This design was run with a modified .lib file in place of the original IHP SG13G2 PDK's. Gate delays, capacitances and power were changed (see the excerpt below), so these are not the results of the original IHP SG13G2. The PDK's .lef, .gds and wire RC files are unchanged.

## config.mk

```make
export PLATFORM = ihp-sg13g2
export DESIGN_NAME = bus_sequencer
export DESIGN_NICKNAME = d
export VERILOG_FILES = /design/src/rtl/bus_sequencer.sv
export SDC_FILE = /design/constraint.sdc
export NUM_CORES = 1
export LEC_CHECK = 0
export BUFFER_PORTS_ARGS = -buffer_cell sg13g2_buf_1
export CAP_MARGIN = 25
export CORE_ASPECT_RATIO = 1.4
export CORE_UTILIZATION = 30
export CTS_BUF_LIST = sg13g2_buf_2
export DETAILED_ROUTE_END_ITERATION = 10
export LIB_FILES = /design/modified/sg13g2_stdcell_typ_1p20V_25C.lib
export PLACE_DENSITY = 0.65
export SKIP_LAST_GASP = 1
export SLEW_MARGIN = 30
export SYNTH_ARGS = -nofsm -noshare
export SYNTH_HDL_FRONTEND = slang
export SYNTH_SLANG_ARGS = --single-unit
export TNS_END_PERCENT = 1
```

## constraint.sdc

```tcl
create_clock -name clk_16_i -period 1.7 [get_ports clk_16_i]
set_input_delay 0.34 -clock clk_16_i [delete_from_list [all_inputs] [get_ports clk_16_i]]
set_output_delay 0.34 -clock clk_16_i [all_outputs]
set_load 0.02 [all_outputs]
```

## src/rtl/bus_sequencer.sv

```systemverilog
// Shares one system bus between a slow CPU (upper half of each CPU cycle) and
// round-robin auxiliary requesters (3-cycle slots in the lower half).
// Optional: define BUS_SEQ_WRITE_PROTECT_EN to suppress CPU writes to ROM.
module bus_sequencer #(
   parameter int NUM_REQ    = 3,
   parameter int ADDR_WIDTH = 17,
   parameter int DATA_WIDTH = 8,
   parameter int CPU_DIV    = 16
) (
   input  logic                          clk_16_i,
   input  logic                          reset_ni,
   output logic                          clk_cpu_o,
   input  logic                          cpu_valid_i,
   input  logic                          cpu_rw_ni,
   input  logic                          cpu_readonly_i,
   output logic                          cpu_en_o,
   input  logic [NUM_REQ-1:0]            req_valid_i,
   input  logic [NUM_REQ-1:0]            req_rw_ni,
   input  logic [NUM_REQ*ADDR_WIDTH-1:0] req_addr_i,
   input  logic [NUM_REQ*DATA_WIDTH-1:0] req_data_i,
   output logic [NUM_REQ-1:0]            req_ready_o,
   output logic [DATA_WIDTH-1:0]         rd_data_o,
   output logic [$clog2(NUM_REQ)-1:0]    grant_o,
   input  logic [DATA_WIDTH-1:0]         bus_data_i,
   output logic [ADDR_WIDTH-1:0]         bus_addr_o,
   output logic [DATA_WIDTH-1:0]         bus_data_o,
   output logic                          bus_addr_oe_o,
   output logic                          bus_data_oe_o,
   output logic                          bus_rw_no,
   output logic                          ram_oe_no,
   output logic                          ram_we_no
);

   localparam int GW       = $clog2(NUM_REQ);
   localparam int PW       = $clog2(CPU_DIV);
   localparam int HALF     = CPU_DIV / 2;
   localparam int SLOTS    = (HALF - 1) / 3;
   localparam int SLOT_END = 3 * SLOTS;

   localparam logic [1:0] S_IDLE   = 2'd0;
   localparam logic [1:0] S_SETUP  = 2'd1;
   localparam logic [1:0] S_STROBE = 2'd2;
   localparam logic [1:0] S_DONE   = 2'd3;

   logic [PW-1:0]         phase, phase_next;
   logic [1:0]            state;
   logic                  clk_cpu, cpu_en;
   logic [GW-1:0]         grant, nxt_grant;
   logic                  found, slot_start, launch, aux_on;
   logic [NUM_REQ-1:0]    grant_oh, eligible;
   logic [ADDR_WIDTH-1:0] addr_q, sel_addr;
   logic [DATA_WIDTH-1:0] wdata_q, sel_data, rd_q;
   logic                  rw_q, sel_rw;
   logic                  cpu_we_win, cpu_wp;

   assign phase_next = (phase == PW'(CPU_DIV - 1)) ? '0 : phase + 1'b1;
   assign slot_start = (int'(phase_next) < SLOT_END) && (int'(phase_next) % 3 == 0);

   always_comb begin
      grant_oh = '0;
      for (int k = 0; k < NUM_REQ; k++)
         grant_oh[k] = (int'(grant) == k);
   end

   // The grantee's valid is still high in its ready cycle; that is not a new request.
   assign eligible = req_valid_i & ~((state == S_DONE) ? grant_oh : '0);

   always_comb begin
      nxt_grant = grant;
      found     = 1'b0;
      for (int i = 1; i <= NUM_REQ; i++)
         for (int k = 0; k < NUM_REQ; k++)
            if (!found && eligible[k] && (k == (int'(grant) + i) % NUM_REQ)) begin
               nxt_grant = GW'(k);
               found     = 1'b1;
            end
   end

   always_comb begin
      sel_addr = '0;
      sel_data = '0;
      sel_rw   = 1'b1;
      for (int k = 0; k < NUM_REQ; k++)
         if (int'(nxt_grant) == k) begin
            sel_addr = req_addr_i[k*ADDR_WIDTH +: ADDR_WIDTH];
            sel_data = req_data_i[k*DATA_WIDTH +: DATA_WIDTH];
            sel_rw   = req_rw_ni[k];
         end
   end

   // DONE may chain straight into the next slot's SETUP.
   assign launch = ((state == S_IDLE) || (state == S_DONE)) && slot_start && found;

   always_ff @(posedge clk_16_i or negedge reset_ni) begin
      if (!reset_ni) begin
         phase   <= '0;
         clk_cpu <= 1'b0;
         cpu_en  <= 1'b0;
      end else begin
         phase   <= phase_next;
         clk_cpu <= (phase_next >= PW'(HALF));
         if (phase == PW'(HALF - 1))
            cpu_en <= cpu_valid_i;
         else if (phase == PW'(CPU_DIV - 1))
            cpu_en <= 1'b0;
      end
   end

   always_ff @(posedge clk_16_i or negedge reset_ni) begin
      if (!reset_ni) begin
         state   <= S_IDLE;
         grant   <= GW'(NUM_REQ - 1);
         addr_q  <= '0;
         wdata_q <= '0;
         rw_q    <= 1'b1;
         rd_q    <= '0;
      end else begin
         case (state)
            S_IDLE, S_DONE: state <= launch ? S_SETUP : S_IDLE;
            S_SETUP:        state <= S_STROBE;
            S_STROBE:       state <= S_DONE;
            default:        state <= S_IDLE;
         endcase
         if (launch) begin
            grant   <= nxt_grant;
            addr_q  <= sel_addr;
            wdata_q <= sel_data;
            rw_q    <= sel_rw;
         end
         if (state == S_STROBE && rw_q)
            rd_q <= bus_data_i;
      end
   end

`ifdef BUS_SEQ_WRITE_PROTECT_EN
   assign cpu_wp = cpu_readonly_i;
`else
   logic unused_readonly;
   assign unused_readonly = cpu_readonly_i;
   assign cpu_wp          = 1'b0;
`endif

   // CPU write strobe skips the first and last enabled phase for address/data setup and hold.
   assign cpu_we_win = (phase >= PW'(HALF + 1)) && (phase <= PW'(CPU_DIV - 2));
   assign aux_on     = (state != S_IDLE);

   assign ram_oe_no     = ~(((state == S_STROBE) && rw_q) || (cpu_en && cpu_rw_ni));
   assign ram_we_no     = ~(((state == S_STROBE) && !rw_q) ||
                            (cpu_en && !cpu_rw_ni && cpu_we_win && !cpu_wp));
   assign bus_addr_oe_o = aux_on;
   assign bus_data_oe_o = aux_on && !rw_q;
   assign bus_rw_no     = aux_on ? rw_q : 1'b1;
   assign bus_addr_o    = addr_q;
   assign bus_data_o    = wdata_q;
   assign rd_data_o     = rd_q;
   assign grant_o       = grant;
   assign clk_cpu_o     = clk_cpu;
   assign cpu_en_o      = cpu_en;
   assign req_ready_o   = (state == S_DONE) ? grant_oh : '0;

endmodule

```

## ihp-sg13g2_excerpts/config.mk

```make
# From ihp-sg13g2/config.mk (excerpt)
# A value set with ?= is a default, which the design's own settings replace.
export DONT_USE_CELLS += \
sg13g2_lgcp_1 \
sg13g2_sighold \
sg13g2_slgcp_1 \
sg13g2_dfrbp_2
export CORE_MARGIN ?= 17.5
export PLACE_DENSITY ?= 0.65
export MIN_ROUTING_LAYER    ?= Metal2
export MAX_ROUTING_LAYER    ?= Metal5
```

## ihp-sg13g2_excerpts/tech.lef

```lef
# From ihp-sg13g2/lef/sg13g2_tech.lef (excerpt)
LAYER Metal2
  TYPE ROUTING ;
  DIRECTION VERTICAL ;
  PITCH 0.48 ;
  WIDTH 0.20 ;
END Metal2
LAYER Metal3
  TYPE ROUTING ;
  DIRECTION HORIZONTAL ;
  PITCH 0.42 ;
  WIDTH 0.20 ;
END Metal3
LAYER Metal4
  TYPE ROUTING ;
  DIRECTION VERTICAL ;
  PITCH 0.48 ;
  WIDTH 0.20 ;
END Metal4
LAYER Metal5
  TYPE ROUTING ;
  DIRECTION HORIZONTAL ;
  PITCH 0.42 ;
  WIDTH 0.20 ;
END Metal5
# From ihp-sg13g2/lef/sg13g2_stdcell.lef (excerpt)
SITE CoreSite
  CLASS CORE ;
  SIZE 0.48 BY 3.78 ;
END CoreSite
```

## ihp-sg13g2_excerpts/setRC.tcl

```tcl
# From ihp-sg13g2/setRC.tcl (excerpt)
# kohm/um and pF/um, for estimates until the routed wires are extracted.
set_layer_rc -layer Metal2 -resistance 2.53519E-03 -capacitance 1.69121E-04
set_layer_rc -layer Metal3 -resistance 1.54329E-03 -capacitance 1.82832E-04
set_layer_rc -layer Metal4 -resistance 6.31424E-04 -capacitance 1.66454E-04
set_layer_rc -layer Metal5 -resistance 6.84051E-04 -capacitance 8.57431E-05
set_wire_rc -signal -resistance 2.07259E-03 -capacitance 1.73072E-04
set_wire_rc -clock -resistance 2.48603E-03 -capacitance 1.44812E-04
```

## ihp-sg13g2_excerpts/modified/cells.lib

```liberty
/* Modified .lib (not the original IHP SG13G2 values) */
/* An excerpt, not the whole library; the values are the modified ones that the flow read. It holds,
   for a selection of cell families, the type with the most instances after synthesis of run 1. It
   also covers part of the worst setup path after layout of run 1. Some of that path's arcs have
   their delay table, with only the index points near the path's slews and loads. Of an arc's
   conditions, only those that set its delay on the path are kept. Further tables are examples, with
   their first few index points only. Other cells, attributes and tables are omitted. */
/* /design/modified/sg13g2_stdcell_typ_1p20V_25C.lib (modified) */
library (sg13g2_stdcell_typ_1p20V_25C) {
  delay_model : table_lookup;
  capacitive_load_unit (1,pf);
  leakage_power_unit : "1pW";
  time_unit : "1ns";
  voltage_unit : "1V";
  nom_voltage : 1.2;
  power_lut_template (POWER_7x7ds1) {
    variable_1 : input_transition_time;
    variable_2 : total_output_net_capacitance;
  }
  lu_table_template (TIMING_DELAY_7x7ds1) {
    variable_1 : input_net_transition;
    variable_2 : total_output_net_capacitance;
  }
  power_lut_template (passive_POWER_7x1ds1) {
    variable_1 : input_transition_time;
  }
  cell (sg13g2_a221oi_1) {
    area : 14.5152;
    cell_leakage_power : 153.12;
    pin (Y) {
      direction : "output";
      function : "!((A1*A2)+(B1*B2)+C1)";
      timing () {
        related_pin : "B2";
        timing_sense : negative_unate;
        timing_type : combinational;
        when : "(A1 * !A2 * B1 * !C1)";
        cell_rise (TIMING_DELAY_7x7ds1) {
          index_1 ("0.0186, 0.0966");
          index_2 ("0.001, 0.0234, 0.039");
          values ( \
            "0.145977, 0.417384, 0.604048", \
            "0.185323, 0.459122, 0.646239" \
          );
        }
      }
    }
    pin (A1) {
      direction : "input";
      capacitance : 0.00296655;
    }
    pin (A2) {
      direction : "input";
      capacitance : 0.00300247;
    }
    pin (B1) {
      direction : "input";
      capacitance : 0.00292453;
    }
    pin (B2) {
      direction : "input";
      capacitance : 0.00302059;
    }
    pin (C1) {
      direction : "input";
      capacitance : 0.0028559;
    }
  }
  cell (sg13g2_and2_1) {
    area : 9.072;
    cell_leakage_power : 127.977;
    pin (X) {
      direction : "output";
      function : "(A*B)";
      timing () {
        related_pin : "A";
        timing_sense : positive_unate;
        timing_type : combinational;
        cell_rise (TIMING_DELAY_7x7ds1) {
          index_1 ("0.0186, 0.0966, 0.174");
          index_2 ("0.001, 0.0234");
          values ( \
            "0.0682864, 0.139134", \
            "0.101442, 0.173292", \
            "0.123199, 0.195901" \
          );
        }
      }
    }
    pin (A) {
      direction : "input";
      capacitance : 0.00236458;
    }
    pin (B) {
      direction : "input";
      capacitance : 0.00235859;
    }
  }
  cell (sg13g2_buf_1) {
    area : 7.2576;
    cell_leakage_power : 165.475;
    pin (X) {
      direction : "output";
      function : "A";
    }
    pin (A) {
      direction : "input";
      capacitance : 0.00255763;
    }
  }
  cell (sg13g2_buf_4) {
    area : 14.5152;
    pin (X) {
      direction : "output";
      function : "A";
      timing () {
        related_pin : "A";
        timing_sense : positive_unate;
        timing_type : combinational;
        cell_rise (TIMING_DELAY_7x7ds1) {
          index_1 ("0.174, 0.3294");
          index_2 ("0.001, 0.0936, 0.156");
          values ( \
            "0.146331, 0.227974, 0.272907", \
            "0.191596, 0.278766, 0.322562" \
          );
        }
      }
    }
    pin (A) {
      direction : "input";
      capacitance : 0.00418343;
    }
  }
  cell (sg13g2_dfrbpq_1) {
    area : 48.9888;
    cell_leakage_power : 704.512;
    pin (Q) {
      direction : "output";
      function : "IQ";
      timing () {
        related_pin : "CLK";
        timing_sense : non_unate;
        timing_type : rising_edge;
        cell_fall (TIMING_DELAY_7x7ds1) {
          index_1 ("0.0186, 0.0966");
          index_2 ("0.001, 0.0234, 0.039");
          values ( \
            "0.214456, 0.290674, 0.338786", \
            "0.266733, 0.343126, 0.391428" \
          );
        }
      }
    }
    pin (CLK) {
      direction : "input";
      capacitance : 0.00252041;
      internal_power () {
        rise_power (passive_POWER_7x1ds1) {
          index_1 ("0.0186, 0.0966, 0.174");
          values ( \
            "0.010384, 0.0100209, 0.0100457" \
          );
        }
      }
    }
    pin (D) {
      direction : "input";
      capacitance : 0.00129185;
    }
    pin (RESET_B) {
      direction : "input";
      capacitance : 0.00462886;
    }
    ff (IQ,IQN) {
      clear : "RESET_B'";
      clocked_on : "CLK";
      next_state : "D";
    }
  }
  cell (sg13g2_inv_1) {
    area : 5.4432;
    cell_leakage_power : 105.215;
    pin (Y) {
      direction : "output";
      function : "!(A)";
      timing () {
        related_pin : "A";
        timing_sense : negative_unate;
        timing_type : combinational;
        cell_rise (TIMING_DELAY_7x7ds1) {
          index_1 ("0.0186, 0.0966, 0.174");
          index_2 ("0.001, 0.0234");
          values ( \
            "0.0252946, 0.104423", \
            "0.0489951, 0.156676", \
            "0.0608349, 0.198067" \
          );
        }
      }
    }
    pin (A) {
      direction : "input";
      capacitance : 0.00220794;
    }
  }
  cell (sg13g2_mux2_1) {
    area : 18.144;
    cell_leakage_power : 221.705;
    pin (X) {
      direction : "output";
      function : "(!S*A0)+(S*A1)";
      timing () {
        related_pin : "A1";
        timing_sense : positive_unate;
        timing_type : combinational;
        cell_fall (TIMING_DELAY_7x7ds1) {
          index_1 ("0.0186, 0.0966");
          index_2 ("0.001, 0.0234, 0.039");
          values ( \
            "0.120272, 0.212992, 0.259513", \
            "0.159557, 0.253502, 0.300265" \
          );
        }
      }
      internal_power () {
        related_pin : "S";
        rise_power (POWER_7x7ds1) {
          index_1 ("0.0186, 0.0966, 0.174");
          index_2 ("0.001, 0.0234");
          values ( \
            "0.00880447, 0.00917365", \
            "0.00871587, 0.00906633", \
            "0.0086856, 0.00896739" \
          );
        }
      }
    }
    pin (A0) {
      direction : "input";
      capacitance : 0.00250249;
    }
    pin (A1) {
      direction : "input";
      capacitance : 0.00259615;
    }
    pin (S) {
      direction : "input";
      capacitance : 0.00454528;
    }
  }
  cell (sg13g2_nand3_1) {
    area : 9.072;
    cell_leakage_power : 88.9285;
    pin (Y) {
      direction : "output";
      function : "!(A*B*C)";
      timing () {
        related_pin : "B";
        timing_sense : negative_unate;
        timing_type : combinational;
        cell_fall (TIMING_DELAY_7x7ds1) {
          index_1 ("0.0186, 0.0966, 0.174");
          index_2 ("0.001, 0.0234, 0.039");
          values ( \
            "0.0458507, 0.162233, 0.242214", \
            "0.0681988, 0.191836, 0.27222", \
            "0.0829357, 0.218965, 0.300753" \
          );
        }
      }
    }
    pin (A) {
      direction : "input";
      capacitance : 0.00328294;
    }
    pin (B) {
      direction : "input";
      capacitance : 0.00343082;
    }
    pin (C) {
      direction : "input";
      capacitance : 0.00339625;
    }
  }
  cell (sg13g2_nor2b_1) {
    area : 9.072;
    cell_leakage_power : 141.981;
    pin (Y) {
      direction : "output";
      function : "!(A+!B_N)";
      timing () {
        related_pin : "A";
        timing_sense : negative_unate;
        timing_type : combinational;
        cell_rise (TIMING_DELAY_7x7ds1) {
          index_1 ("0.0186, 0.0966");
          index_2 ("0.001, 0.0234, 0.039");
          values ( \
            "0.0286108, 0.136151, 0.209187", \
            "0.0471858, 0.164722, 0.237851" \
          );
        }
      }
    }
    pin (A) {
      direction : "input";
      capacitance : 0.00236802;
    }
    pin (B_N) {
      direction : "input";
      capacitance : 0.0018354;
    }
  }
  cell (sg13g2_o21ai_1) {
    area : 9.072;
    cell_leakage_power : 165.898;
    pin (Y) {
      direction : "output";
      function : "!((A1+A2)*B1)";
      timing () {
        related_pin : "A1";
        timing_sense : negative_unate;
        timing_type : combinational;
        cell_rise (TIMING_DELAY_7x7ds1) {
          index_1 ("0.0186, 0.0966");
          index_2 ("0.001, 0.0234, 0.039");
          values ( \
            "0.0935781, 0.313078, 0.463378", \
            "0.133488, 0.358445, 0.509141" \
          );
        }
      }
      internal_power () {
        related_pin : "B1";
        rise_power (POWER_7x7ds1) {
          index_1 ("0.0186, 0.0966");
          index_2 ("0.001, 0.0234, 0.039");
          values ( \
            "0.00126008, 0.0016422, 0.00163653", \
            "0.00114597, 0.00146658, 0.00149558" \
          );
        }
      }
    }
    pin (A1) {
      direction : "input";
      capacitance : 0.00266352;
    }
    pin (A2) {
      direction : "input";
      capacitance : 0.00263907;
    }
    pin (B1) {
      direction : "input";
      capacitance : 0.00253561;
    }
  }
  cell (sg13g2_or2_1) {
    area : 9.072;
    cell_leakage_power : 127.533;
    pin (X) {
      direction : "output";
      function : "(A+B)";
      timing () {
        related_pin : "A";
        timing_sense : positive_unate;
        timing_type : combinational;
        cell_rise (TIMING_DELAY_7x7ds1) {
          index_1 ("0.0186, 0.0966");
          index_2 ("0.001, 0.0234, 0.039");
          values ( \
            "0.0715857, 0.155373, 0.210533", \
            "0.118784, 0.203236, 0.258463" \
          );
        }
      }
    }
    pin (A) {
      direction : "input";
      capacitance : 0.00199969;
    }
    pin (B) {
      direction : "input";
      capacitance : 0.00186067;
    }
  }
  cell (sg13g2_xnor2_1) {
    area : 14.5152;
    cell_leakage_power : 262.935;
    pin (Y) {
      direction : "output";
      function : "!(A^B)";
      timing () {
        related_pin : "A";
        timing_sense : non_unate;
        timing_type : combinational;
        cell_rise (TIMING_DELAY_7x7ds1) {
          index_1 ("0.0186, 0.0966");
          index_2 ("0.001, 0.0234");
          values ( \
            "0.0625555, 0.214377", \
            "0.0942285, 0.25137" \
          );
        }
      }
    }
    pin (A) {
      direction : "input";
      capacitance : 0.00455365;
    }
    pin (B) {
      direction : "input";
      capacitance : 0.00412153;
    }
  }
}
```

# results with the modified .lib
After elaboration in Yosys (flattened, before gate mapping)
Index checks and enable logic that the tools add are counted.

ROM bits: 0. Memories kept: 0. Bits in writable memories: 0. Input bits: 94. Bits in registers: 44. Bits in latches: 0. Word-level logic and storage cells: 124.

Shifts and indexed selects: 0. Divide/modulo/power cells: 4. Equality and inequality tests: 15. Muxes and demuxes: 34. Reduce and logical (&&, ||, !) cells: 50. Bitwise logic cells: 4. Add/sub/neg operators: 4. $mul: 0. Order comparisons: 4.

Operator list (count): $logic_not 32->1 (4); $eq 2x32->1 const A (3); $eq 3x32->1 const A (3); $mod 32x3->32 const B (3); $mux 17 (3); $mod 5x3->32 const B (1); $logic_and 1x1->1 (27); $mux 8 (3); $mux 2 (9); $mux 1 (16); $eq 2x2->1 const B (6); $logic_not 1->1 (10); $ge 4x4->1 const B (2); $add 2x2->3 const B (2); $logic_not 2->1 (3); $pmux 2 s3 (1); $add 4x1->4 const B (1); $eq 4x3->1 const B (1); $eq 4x4->1 const B (1); $le 4x4->1 const B (1); $lt 4x3->1 const B (1); $mux 4 (1); $reduce_bool 2->1 (2); $add 2x1->3 const B (1); other kinds (7) (10).

Longest topological paths before layout
Gate-level depths: netlist of run 1.

Depth after elaboration: 42. Mapped depth: 8.

Worst setup path after synthesis of run 1
OpenSTA, ideal clock, no wires.

Path kind: register -> register. Start point: reg clk_cpu_o (netlist name). End point: reg addr_q[0], in the netlist bus_addr_o[0]. Data required time: 1526 ps. Stages on the path, launching flop included: 7. Data arrival time: 1410 ps. Clock period less this slack: 1584 ps. Buffers on the path: 2. Library setup time: 174 ps. Setup slack: 116 ps. Cells stage by stage: dfrbpq_1 > or3_1 > a221oi_1 > and3_1 > buf_8 > buf_16 > mux2_1.

RTL lines: end signal, assigned (line 126) `addr_q <= sel_addr;`; end, declared (line 51) `logic [ADDR_WIDTH-1:0] addr_q, sel_addr;`.

Final worst setup path of run 1
Start point: reg grant[0], in the netlist grant_o[0]. End point: reg addr_q[6], in the netlist bus_addr_o[6].

Longest elaborated chain between the ends: 42. Elaborated cells on any way between the ends: 71. Classes of those cells: 3 x add/sub; 3 x div; 10 x eq/ne; 22 x mux; 2 x bitwise; 31 x reduce/logical.

Ends and longest elaborated chain: start, declared (line 48) `logic [GW-1:0] grant, nxt_grant;`; start signal, assigned (line 112) `grant <= GW'(NUM_REQ - 1);`; start signal, assigned (line 125) `grant <= nxt_grant;`; branches (longest 42 deep; another with $mod 32x3->32).

Parallel ways; which one is timed is not known. A chain may end at the register's enable or synchronous reset.

Use of the excerpt's cells after synthesis of run 1
Instances and area: o21ai_1 (count 54, area of all instances 489.9 µm²); dfrbpq_1 (count 43, area of all instances 2106.5 µm²); mux2_1 (count 34, area of all instances 616.9 µm²); nand3_1 (count 32, area of all instances 290.3 µm²); buf_1 (count 14, area of all instances 101.6 µm²); inv_1 (count 10, area of all instances 54.4 µm²); nor2b_1 (count 8, area of all instances 72.6 µm²); or2_1 (count 6, area of all instances 54.4 µm²); a221oi_1 (count 3, area of all instances 43.5 µm²); xnor2_1 (count 3, area of all instances 43.5 µm²); and2_1 (count 3, area of all instances 27.2 µm²); types not in the excerpt (20) (count 66, area of all instances 729.3 µm²); total (count 276, area of all instances 4630.3 µm²).

Slew, load and delay along the final worst setup path of run 1
Extracted parasitics: loads include the wires, and delays are computed at the effective capacitance, not at the whole load.

Path kind: register -> register. Launch clock arrival: 0.2637 ns.

Arcs: dfrbpq_1 (timing arc CLK -> Q, transitions rise -> fall, wire delay to the input 0.0000 ns, input transition 0.0665 ns, load capacitance 0.0209 pF, cell delay 0.3142 ns); buf_2 (timing arc A -> X, transitions fall -> fall, wire delay to the input 0.0002 ns, input transition 0.0996 ns, load capacitance 0.0286 pF, cell delay 0.1399 ns); nand2b_1 (timing arc A_N -> Y, transitions fall -> fall, wire delay to the input 0.0006 ns, input transition 0.0588 ns, load capacitance 0.0065 pF, cell delay 0.0885 ns); a221oi_1 (timing arc B2 -> Y, transitions fall -> rise, wire delay to the input 0.0000 ns, input transition 0.0548 ns, load capacitance 0.0105 pF, cell delay 0.2794 ns); buf_4 (timing arc A -> X, transitions rise -> rise, wire delay to the input 0.0001 ns, input transition 0.2617 ns, load capacitance 0.0478 pF, cell delay 0.2137 ns); buf_2 (timing arc A -> X, transitions rise -> rise, wire delay to the input 0.0023 ns, input transition 0.0722 ns, load capacitance 0.0346 pF, cell delay 0.1372 ns); nand2b_1 (timing arc A_N -> Y, transitions rise -> rise, wire delay to the input 0.0003 ns, input transition 0.0826 ns, load capacitance 0.0044 pF, cell delay 0.0770 ns); nand3_1 (timing arc B -> Y, transitions rise -> fall, wire delay to the input 0.0000 ns, input transition 0.0279 ns, load capacitance 0.0084 pF, cell delay 0.0874 ns); mux2_1 (timing arc A1 -> X, transitions fall -> fall, wire delay to the input 0.0001 ns, input transition 0.0882 ns, load capacitance 0.0031 pF, cell delay 0.1642 ns).

Data arrival time: 1.7690 ns. Data required time: 1.8108 ns. Setup slack: 0.0418 ns.

# results with the modified .lib
==> results by group, run 1 <==
Yosys
  • Area share of the largest cell type after synthesis: 45.5%
  • Leading area contributor after synthesis: dfrbpq_1
  • Unique masters post-synth: 31
  • Synth area leaders: dfrbpq_1 (45%), mux2_1 (13%), o21ai_1 (11%), nand3_1 (6.3%), nand2b_1 (5.7%)
  • Synth warnings: 1
  • Mapped Area: approximately 4600 um^2
  • Syn Area/Cell: between 15 and 20 um^2
  • Post-Syn Nets: 370
  • Seq cells post-synth: 43
  • Synthesized netlist cell count: approximately 280
  • Sequential area share after synthesis: 45.5%

Timing
  • Minimum clock period: approximately 1700 ps
  • Fmax: approximately 0.60 GHz
  • Count of final setup violators: 0
  • Pins over their fanout limit: 0
  • Slew HR: roughly nine tenths
  • Clock skew: 8.25 ps
  • Fin crit share: 97.5%
  • Worst Max-Slew Pin Slew: 262 ps
  • WHS: ~290 ps
  • RSZ-0062 raised after global routing: yes
  • Final Hold Viols: 0
  • Final Slew Violations: 0

Hold path
  • Min-delay worst type: primary input to flop
  • Hold_sp: bus_data_i[1]
  • Hold Path End: rd_data_o[1]$_DFFE_PN0P_
  • Worst Hold Depth: 2

GRT
  • Largest net degree at the start of global routing: 9
  • Initial antenna violation count: 0
  • Tot GR Track Use: 6.54%
  • Total gr overflow: 0
  • First-pass GRT wire length: roughly 18,000 um
  • Vias in the first global route: approximately 2,600

Finish
  • Final Instance Area: approximately 6000 um^2
  • Final #Nets: ~550
  • Diode count: 0
  • Most common cell after layout, fill and taps aside: buf_1
  • Commonest cells after routing, fill and taps aside: buf_1 (167), o21ai_1 (54), dfrbpq_1 (43)
  • Share of cells above drive strength 1: 7.69%
  • Area Growth Syn to Fin: 28.8%

Place
  • GP Congestion: about 0.54
  • Post-DP Area: 5830 um^2
  • HPWL Detailed: around 11,000 um
  • Port Buffers: between 100 and 150

Clock network
  • Sink Count: 43
  • Reg clk slew, reported paths: roughly 70 ps
  • CTS Buf Count: 9
  • Clock root buffer: buf_2
  • Postcts setup bufs: 0
  • Longest Clk Path Bufs: 2
  • H-tree Lvls: 3
  • TritonCTS clock tree: done
  • Latest clock arrival within the worst-skew pair: around 270 ps

Floorplan
  • Die height: roughly 180 um
  • FP Rows: 38
  • Die X: about 140 um
  • Total die area: about 25,000 um^2
  • Core Footprint: around 15,000 um^2
  • Initial Util: between 30% and 40%
  • # Taps: 0
  • I/O pin count: about 140

Setup path
  • CP Data Required Time: approximately 1800 ps
  • RR Endpoint: bus_addr_o[6]$_DFFE_PN0P_
  • FF-to-FF Start: grant_o[0]$_DFFE_PN0P_
  • Setup crit start kind: flop
  • Critical Path Fanout Max: 8
  • Crit Path Class: flop to flop
  • Reg2Reg Depth: 8
  • Critical Path AT: about 1800 ps
  • Worst setup EP type: flop
  • FF-to-FF setup slack: about 42 ps

Detailed routing
  • Drt first pass iters: 4
  • Initial DRC Count: between 100 and 150
  • Via count: around 2,600
  • Post-route ant nets: 0
  • Via density: 5.71
  • Drt drc: 0
  • DR WL/cell: 27.4 um
  • Routed wire length: between 10,000 and 15,000 um

Power
  • Leak: around 790 nW
  • Design Power: approximately 4 mW
  • PwrDens: 671 nW/um^2
  • Worst VDD drop: about 4000 uV

Run status
  • Status: completed

Flow run
  • Max Cap Viol: 0
==> timing repair <==
item                                    CTS  global route
resized for setup                         0             1
hold buffers                              0             0
endpoints found under the setup margin    0            24
==> synth_stat cells, drive strengths merged <==
library cell,count
a21o,3
a21oi,3
a221oi,3
a22oi,2
and2,3
and3,1
and4,1
buf,19
dfrbpq,43
inv,11
mux2,34
nand2,6
nand2b,29
nand3,32
nand3b,1
nand4,2
nor2,4
nor2b,8
nor3,2
nor4,4
o21ai,54
or2,6
or3,1
xnor2,3
xor2,1
==> area by class of cell <==
cell class                      count  area, um^2
Clock buffer                       14         127
Fill cell                         984        9060
Inverter                           11        61.7
Multi-Input combinational cell    203        2240
Sequential cell                    43        2110
Timing Repair Buffer              184        1440
==> worst max-delay path by stage <==
stage | start | end
after floorplan | clk_cpu_o$_DFF_PN0_ | bus_addr_o[0]$_DFFE_PN0P_
after global placement | req_valid_i[2] | bus_addr_o[14]$_DFFE_PN0P_
after detailed placement | req_valid_i[1] | bus_addr_o[4]$_DFFE_PN0P_
after CTS | grant_o[1]$_DFFE_PN1P_ | bus_data_o[3]$_DFFE_PN0P_
after global routing | grant_o[0]$_DFFE_PN0P_ | bus_addr_o[6]$_DFFE_PN0P_
final | grant_o[0]$_DFFE_PN0P_ | bus_addr_o[6]$_DFFE_PN0P_
==> critical path, cell delays in order (launching register included) <==
cell,delay (ps)
dfrbpq_1,310
buf_2,140
nand2b_1,90
a221oi_1,280
buf_4,210
buf_2,140
nand2b_1,80
nand3_1,90
mux2_1,160
==> layer usage <==
metal / global-route usage (%) / routed length [um] / vias to the layer above / share of wire [%]
Metal4: 0 / 344 / 0 / 2.8
Metal2: 18.3 / 7480 / 1171 / 60
Metal3: 8.94 / 4640 / 68 / 37
Metal1: - / - / 1359 / -
Metal5: 0 / 0 / - / 0
==> per-stage QoR <==
stage               utilization, %  TNS, ps  std cells  setup slack, ps
floorplan                        -        0        276              116
global placement              38.8        0        441             11.7
detailed placement            38.8    -7.13        441            -4.09
CTS                           39.6        0        455             21.6
global route                  39.7     -332        455            -93.1
finish                        39.7        0        455             41.8
==> where the power goes <==
part,internal (mW),switching (mW)
clock network,0.125,0.213
registers,1.84,0.161
logic,0.702,0.958
==> registers in the layout, indices dropped and copies added, names as in the netlist <==
register / cells
rd_data_o: 8
phase: 3
clk_cpu_o: 1
bus_data_o: 8
grant_o: 2
cpu_en_o: 1
bus_addr_o: 17
state: 2
rw_q: 1
==> kinds of logic (layout without fill, tap and decap cells) <==
| logic type | count (synthesis) | after routing | synth area share [%] |
|---|---|---|---|
| and+or+nand+nor | 100 | 100 | 20.0 |
| xor gates and xnor gates | 4 | 4 | 1.25 |
| muxes | 34 | 34 | 13.3 |
| buffers and inverters | 30 | 209 | 6.39 |
| AOI/OAI and AO/OA | 65 | 65 | 13.5 |
| DFF | 43 | 43 | 45.5 |
Note: power is estimated with default switching activity, not from simulation.
==> run 2, diff against run 1 <==
--- a/config.mk
+++ b/config.mk
@@ -8,11 +8,12 @@
 export BUFFER_PORTS_ARGS = -buffer_cell sg13g2_buf_1
 export CAP_MARGIN = 25
 export CORE_ASPECT_RATIO = 1.4
-export CORE_UTILIZATION = 30
+export CORE_MARGIN = 20
+export CORE_UTILIZATION = 49
 export CTS_BUF_LIST = sg13g2_buf_2
 export DETAILED_ROUTE_END_ITERATION = 10
 export LIB_FILES = /design/modified/sg13g2_stdcell_typ_1p20V_25C.lib
-export PLACE_DENSITY = 0.65
+export PLACE_DENSITY = 0.93
 export SKIP_LAST_GASP = 1
 export SLEW_MARGIN = 30
 export SYNTH_ARGS = -nofsm -noshare
# results with the modified .lib
==> run 2 against run 1 <==
Final area rose by 0.85%. Fmax grew 2.3%. Sequential cell count stayed put. Final cell count increased by 0.44%. Worst setup slack better by 37 ps. Register-to-register slack improved by 40 ps. Non-clock buffer count rose by 2. Critical path depth unchanged. Critical path type unchanged. Largest cell class unchanged.
==> results by group, run 2 (synthesis gave the netlist of run 1 again) <==
Timing
  • Slew HR: 90.6%
  • WHS: between 200 and 250 ps
  • Clock skew: approximately 11 ps
  • Pins over their fanout limit: 0
  • Worst Max-Slew Pin Slew: about 240 ps
  • Count of final setup violators: 0
  • Final Hold Viols: 0
  • Fmax: approximately 0.6 GHz
  • Final Slew Violations: 0
  • Minimum clock period: about 1600 ps
  • RSZ-0062 raised after global routing: yes
  • Fin crit share: a little over nine tenths

Setup path
  • Crit Path Class: flop to flop
  • CP max stage delay: ~330 ps
  • Slowest CP cell: dfrbpq_2
  • Critical path cell sequence: buf_1 > nand3b_1 > o21ai_1 > buf_1 > buf_2 > o21ai_1 > nand3_1 > mux2_1
  • FF-to-FF Start: grant_o[0]$_DFFE_PN0P_
  • Critical Path AT: roughly 1700 ps
  • Critical Path Fanout Max: 8
  • RR Endpoint: bus_addr_o[4]$_DFFE_PN0P_
  • CP top delay family: buffers and inverters
  • Reg2Reg Depth: 8
  • CP Data Required Time: between 1500 and 2000 ps
  • Worst setup EP type: flop
  • FF-to-FF setup slack: slightly below 80 ps
  • Setup crit start kind: flop
  • WP buf/inv: 3

Place
  • HPWL Detailed: approximately 11,000 um
  • Port Buffers: about 140
  • GP Congestion: 0.556
  • Placed cells: between 400 and 500

Run status
  • Status: completed

Clock network
  • TritonCTS clock tree: done
  • CTS Buf Count: 9
  • H-tree Lvls: 3
  • Clock root buffer: buf_2
  • Reg clk slew, reported paths: around 70 ps
  • Longest Clk Path Bufs: 2
  • Latest clock arrival within the worst-skew pair: 270 ps
  • Hold-fix buffers at CTS: 0
  • Sink Count: 43

Power
  • PwrDens: around 670 nW/um^2
  • Cell Int Power: around 2.7 mW
  • Switching pwr: roughly 1.4 mW
  • Combinational share of power: a little over two fifths
  • Switching share of power: about a third
  • Design Power: between 4 and 5 mW
  • Worst VDD drop: roughly 6500 uV
  • Clock Power Share: roughly 8.4%
  • Leak: between 200 and 300 nW
  • Flop pwr share: around 50%

Hold path
  • Worst Hold Depth: 3
  • Hold Path End: cpu_en_o$_DFFE_PN0P_
  • Hold_sp: cpu_valid_i
  • Min-delay worst type: primary input to flop

GRT
  • GRT busiest layer: Metal2
  • First-pass GRT wire length: approximately 19,000 um
  • Tot GR Track Use: approximately a tenth
  • Metal2 GRT Util: between 20% and 30%
  • Metal3 global-route usage: 11.1%
  • Metal4 usage: 0.245%
  • Largest net degree at the start of global routing: 9
  • Total gr overflow: 0
  • Vias in the first global route: between 2,000 and 3,000
  • Initial antenna violation count: 0

Finish
  • Final #Nets: 548
  • Commonest cells after routing, fill and taps aside: buf_1 (169), o21ai_1 (54), dfrbpq_1 (40)
  • Max reg flops: 17
  • Most common cell after layout, fill and taps aside: buf_1
  • Share of cells above drive strength 1: 8.32%
  • Final std cells w/o fill: 457
  • Final design utilization: about two thirds
  • Diode count: 0
  • Area Growth Syn to Fin: 29.9%

Detailed routing
  • Routed wire length: between 10,000 and 15,000 um
  • Initial DRC Count: 157
  • Via density: a little over 6
  • DR WL/cell: ~28 um
  • Drt first pass iters: 4
  • Via count: 2,758
  • Drt drc: 0
  • Post-route ant nets: 0

Flow run
  • Max Cap Viol: 0

Floorplan
  • # Taps: 0
  • FP Rows: 29
  • Die X: approximately 120 um
  • Core Footprint: between 8000 and 9000 um^2
  • I/O pin count: 139
  • Initial Util: 51.8%
  • Total die area: 18,900 um^2
  • Die height: between 150 and 200 um
==> run 2: cell types whose count changed in the layout (fill, tap and decap cells not counted) <==
cell,previous run,this run
buf_1,167,169
buf_4,2,1
nor3_2,1,0
and3_2,0,1
dfrbpq_1,43,40
and3_1,1,0
nor3_1,1,2
buf_8,4,7
dfrbpq_2,0,3
buf_2,25,23
==> run 2: area by class of cell <==
type,instances,area (um^2)
multi-input combinational,203,2230
clock buffer,14,127
sequential,43,2110
fill,457,2930
inverter,11,61.7
timing repair buffer,186,1490
==> run 2: power groups by stage <==
stage	Clock (mW)	Combinational [mW]	Sequential [mW]
after floorplan	0	0.860	2.21
after global placement	0	1.61	2.02
after detailed placement	0	1.68	2.03
after CTS	0.349	1.69	2.01
after global routing	0.382	1.85	2.05
final	0.342	1.70	2.02
==> run 2: routing by layer <==
metal   share of wire (%)  routed length (um)
Metal5                  0                   0
Metal4                6.6                 861
Metal3                 34                4440
Metal2                 59                7680
==> run 2: how the worst max path moves through the flow <==
stage	from	endpoint	cells after the start
CTS	grant_o[0]$_DFFE_PN0P_	bus_addr_o[4]$_DFFE_PN0P_	9
global placement	req_valid_i[1]	bus_addr_o[3]$_DFFE_PN0P_	9
finish	grant_o[0]$_DFFE_PN0P_	bus_addr_o[4]$_DFFE_PN0P_	8
detailed placement	req_valid_i[1]	bus_addr_o[16]$_DFFE_PN0P_	9
floorplan	clk_cpu_o$_DFF_PN0_	bus_addr_o[0]$_DFFE_PN0P_	6
global route	phase[2]$_DFF_PN0_	bus_addr_o[5]$_DFFE_PN0P_	6
==> run 2: timing repair <==
action / CTS / global route
gates resized for setup: 0 / 6
setup buffers: 0 / 2
endpoints found under the setup margin: 0 / 20
==> run 2: stage by stage <==
stage	setup TNS [ps]	instance area, um^2	worst slack (ps)
after floorplan	0	4630	116
after global placement	0	5850	61.7
after detailed placement	0	5850	14.0
after CTS	0	5980	40.3
after global routing	-1.92	6020	-1.92
final	0	6020	79.0
==> run 2: worst min-delay path, delay by kind of cell <==
kind            cells  cell delay [ps]
compound gates      1               60
simple gates        1               30
buf+inv             1               50
==> run 3, diff against run 2 <==
--- a/config.mk
+++ b/config.mk
@@ -9,11 +9,11 @@
 export CAP_MARGIN = 25
 export CORE_ASPECT_RATIO = 1.4
 export CORE_MARGIN = 20
-export CORE_UTILIZATION = 49
+export CORE_UTILIZATION = 53
 export CTS_BUF_LIST = sg13g2_buf_2
 export DETAILED_ROUTE_END_ITERATION = 10
 export LIB_FILES = /design/modified/sg13g2_stdcell_typ_1p20V_25C.lib
-export PLACE_DENSITY = 0.93
+export PLACE_DENSITY = 0.95
 export SKIP_LAST_GASP = 1
 export SLEW_MARGIN = 30
 export SYNTH_ARGS = -nofsm -noshare
==> constraint.sdc (replaced) <==
create_clock -name clk_16_i -period 1.9 [get_ports clk_16_i]
set_input_delay 0.38 -clock clk_16_i [delete_from_list [all_inputs] [get_ports clk_16_i]]
set_output_delay 0.38 -clock clk_16_i [all_outputs]
set_load 0.02 [all_outputs]
# results with the modified .lib
==> run 3 against run 2 <==
First-iteration DRC count grew 20%. Fmax fell by 7.3%. Sequential cell count unchanged. Sequential power fell by 11%. Die area fell by 5.4%. Final area is 2.6% lower. Worst hold slack improved by 87 ps. Clock power down 10%.
==> results by group, run 3 (synthesis gave the netlist of run 1 again) <==
Timing
  • Final Hold Viols: 0
  • Slew HR: 87.9%
  • Worst Max-Slew Pin Slew: slightly above 300 ps
  • Final WS setup: about 150 ps
  • WHS: ~340 ps
  • Clock skew: between 10 and 15 ps
  • Count of final setup violators: 0
  • RSZ-0062 raised after global routing: no
  • Pins over their fanout limit: 0
  • Minimum clock period: about 1700 ps
  • Fmax: about 0.57 GHz
  • Final Slew Violations: 0
  • Fin crit share: around 92%

Place
  • GP Congestion: between 0.5 and 0.6
  • Post-DP Area: about 5700 um^2
  • Placed cells: approximately 440
  • HPWL Detailed: 10,400 um
  • Port Buffers: 137
  • Dpl ws: -19.1 ps

Setup path
  • FF-to-FF setup slack: 150 ps
  • Launch point of the critical path: grant_o[0]$_DFFE_PN0P_
  • RR Endpoint: bus_addr_o[4]$_DFFE_PN0P_
  • Critical Path AT: approximately 1900 ps
  • Critical Path Fanout Max: 8
  • FF-to-FF Start: grant_o[0]$_DFFE_PN0P_
  • CP Data Required Time: 2000 ps
  • Crit Path Class: flop to flop
  • Setup crit start kind: flop
  • Worst setup EP type: flop
  • Reg2Reg Depth: 9
  • Critical path destination: bus_addr_o[4]$_DFFE_PN0P_

Power
  • Leak: around 250 nW
  • Worst VDD drop: around 6000 uV
  • PwrDens: around 600 nW/um^2

Finish
  • Area Growth Syn to Fin: 26.6%
  • Multi-input gate area: 2230 um^2
  • Share of cells above drive strength 1: between 5 and 6%
  • Final Instance Area: around 6000 um^2
  • Most common cell after layout, fill and taps aside: buf_1
  • Fill count: between 400 and 500
  • Sequential Area: between 2000 and 2500 um^2
  • Commonest cells after routing, fill and taps aside: buf_1 (169), o21ai_1 (54), dfrbpq_1 (43)
  • Final std cells w/o fill: 449
  • Max reg flops: 17
  • Final #Nets: 540
  • Diode count: 0

Clock network
  • Longest Clk Path Bufs: 2
  • Sink Count: 43
  • H-tree Lvls: 3
  • Clock root buffer: buf_2
  • Reg clk slew, reported paths: 70 ps
  • Latest clock arrival within the worst-skew pair: around 270 ps
  • TritonCTS clock tree: done
  • CTS Buf Count: 9
  • Postcts setup bufs: 0

GRT
  • Largest net degree at the start of global routing: 9
  • Initial antenna violation count: 0
  • Vias in the first global route: 2,576
  • Tot GR Track Use: around 10%
  • First-pass GRT wire length: 18,600 um
  • Total gr overflow: 0

Detailed routing
  • Initial DRC Count: approximately 190
  • Drt first pass iters: 4
  • Via count: 2,695
  • Routed wire length: roughly 12,000 um
  • Via density: between 6 and 7
  • DR WL/cell: around 28 um
  • Drt drc: 0
  • Post-route ant nets: 0

Floorplan
  • Total die area: 17,900 um^2
  • Core Footprint: 8330 um^2
  • FP Rows: 28
  • Die X: roughly 120 um
  • # Taps: 0
  • Initial Util: between 50% and 60%
  • I/O pin count: approximately 140
  • Die height: 151 um

Flow run
  • Max Cap Viol: 0

Hold path
  • Min-delay worst type: primary input to flop

Run status
  • Status: completed
[run 3: cell count changes in the layout (fill, tap and decap cells not counted)]
cell / before / now
and3_1: 0 / 1
buf_2: 23 / 21
buf_8: 7 / 2
buf_4: 1 / 0
dfrbpq_1: 40 / 43
and3_2: 1 / 0
dfrbpq_2: 3 / 0
[run 3: layer usage]
metal   track usage [%]  share of wire [%]  routed length [um]  up-vias
Metal1                -                  -                   -     1344
Metal5                0                  0                   0        -
Metal3             11.6                 36                4520      163
Metal4            0.165                6.7                 841        0
Metal2             29.8                 57                7130     1188
[run 3: per-stage QoR]
| step | setup TNS (ps) | total power [mW] | utilization, % |
|---|---|---|---|
| 2_1_floorplan | 0 | 2.75 | - |
| 3_3_place_gp | 0 | 3.21 | 68.7 |
| 3_5_place_dp | -38.1 | 3.27 | 68.8 |
| 4_1_cts | 0 | 3.58 | 70.3 |
| 5_1_grt | 0 | 3.77 | 70.3 |
| 6_report | 0 | 3.56 | 70.3 |
[run 3: worst max-delay path: stages, from the launching register on]
cell,delay (ps)
dfrbpq_1,320
buf_1,160
nand2b_1,100
a221oi_1,220
buf_2,180
buf_1,120
buf_2,140
nand2b_1,80
nand3_1,80
mux2_1,170
[run 3: worst min-delay path by stage]
| stage | start | endpoint | slack, ps | cells after the start |
|---|---|---|---|---|
| detailed placement | cpu_en_o$_DFFE_PN0P_ | cpu_en_o$_DFFE_PN0P_ | 410 | 2 |
| global placement | cpu_en_o$_DFFE_PN0P_ | cpu_en_o$_DFFE_PN0P_ | 390 | 2 |
| finish | cpu_valid_i | cpu_en_o$_DFFE_PN0P_ | 340 | 3 |
| floorplan | phase[2]$_DFF_PN0_ | phase[2]$_DFF_PN0_ | 390 | 1 |
| global route | bus_data_i[5] | rd_data_o[5]$_DFFE_PN0P_ | 310 | 2 |
| CTS | bus_data_i[0] | rd_data_o[0]$_DFFE_PN0P_ | 330 | 2 |
[run 3: where the power goes]
group | switching (mW) | total (mW) | internal, mW
Clock | 0.195 | 0.307 | 0.112
Combinational | 0.856 | 1.45 | 0.598
Sequential | 0.147 | 1.79 | 1.65
[run 3: repair_timing]
item / in CTS / in global routing
endpoints found under the setup margin: 0 / 8
resized for setup: 0 / 1
hold buffers: 0 / 0
[run 3: final cells by class]
type | instances | share of cell area (%)
Sequential cell | 43 | 35.9
Timing Repair Buffer | 178 | 22.8
Multi-Input combinational cell | 203 | 38.0
Clock buffer | 14 | 2.17
Inverter | 11 | 1.05
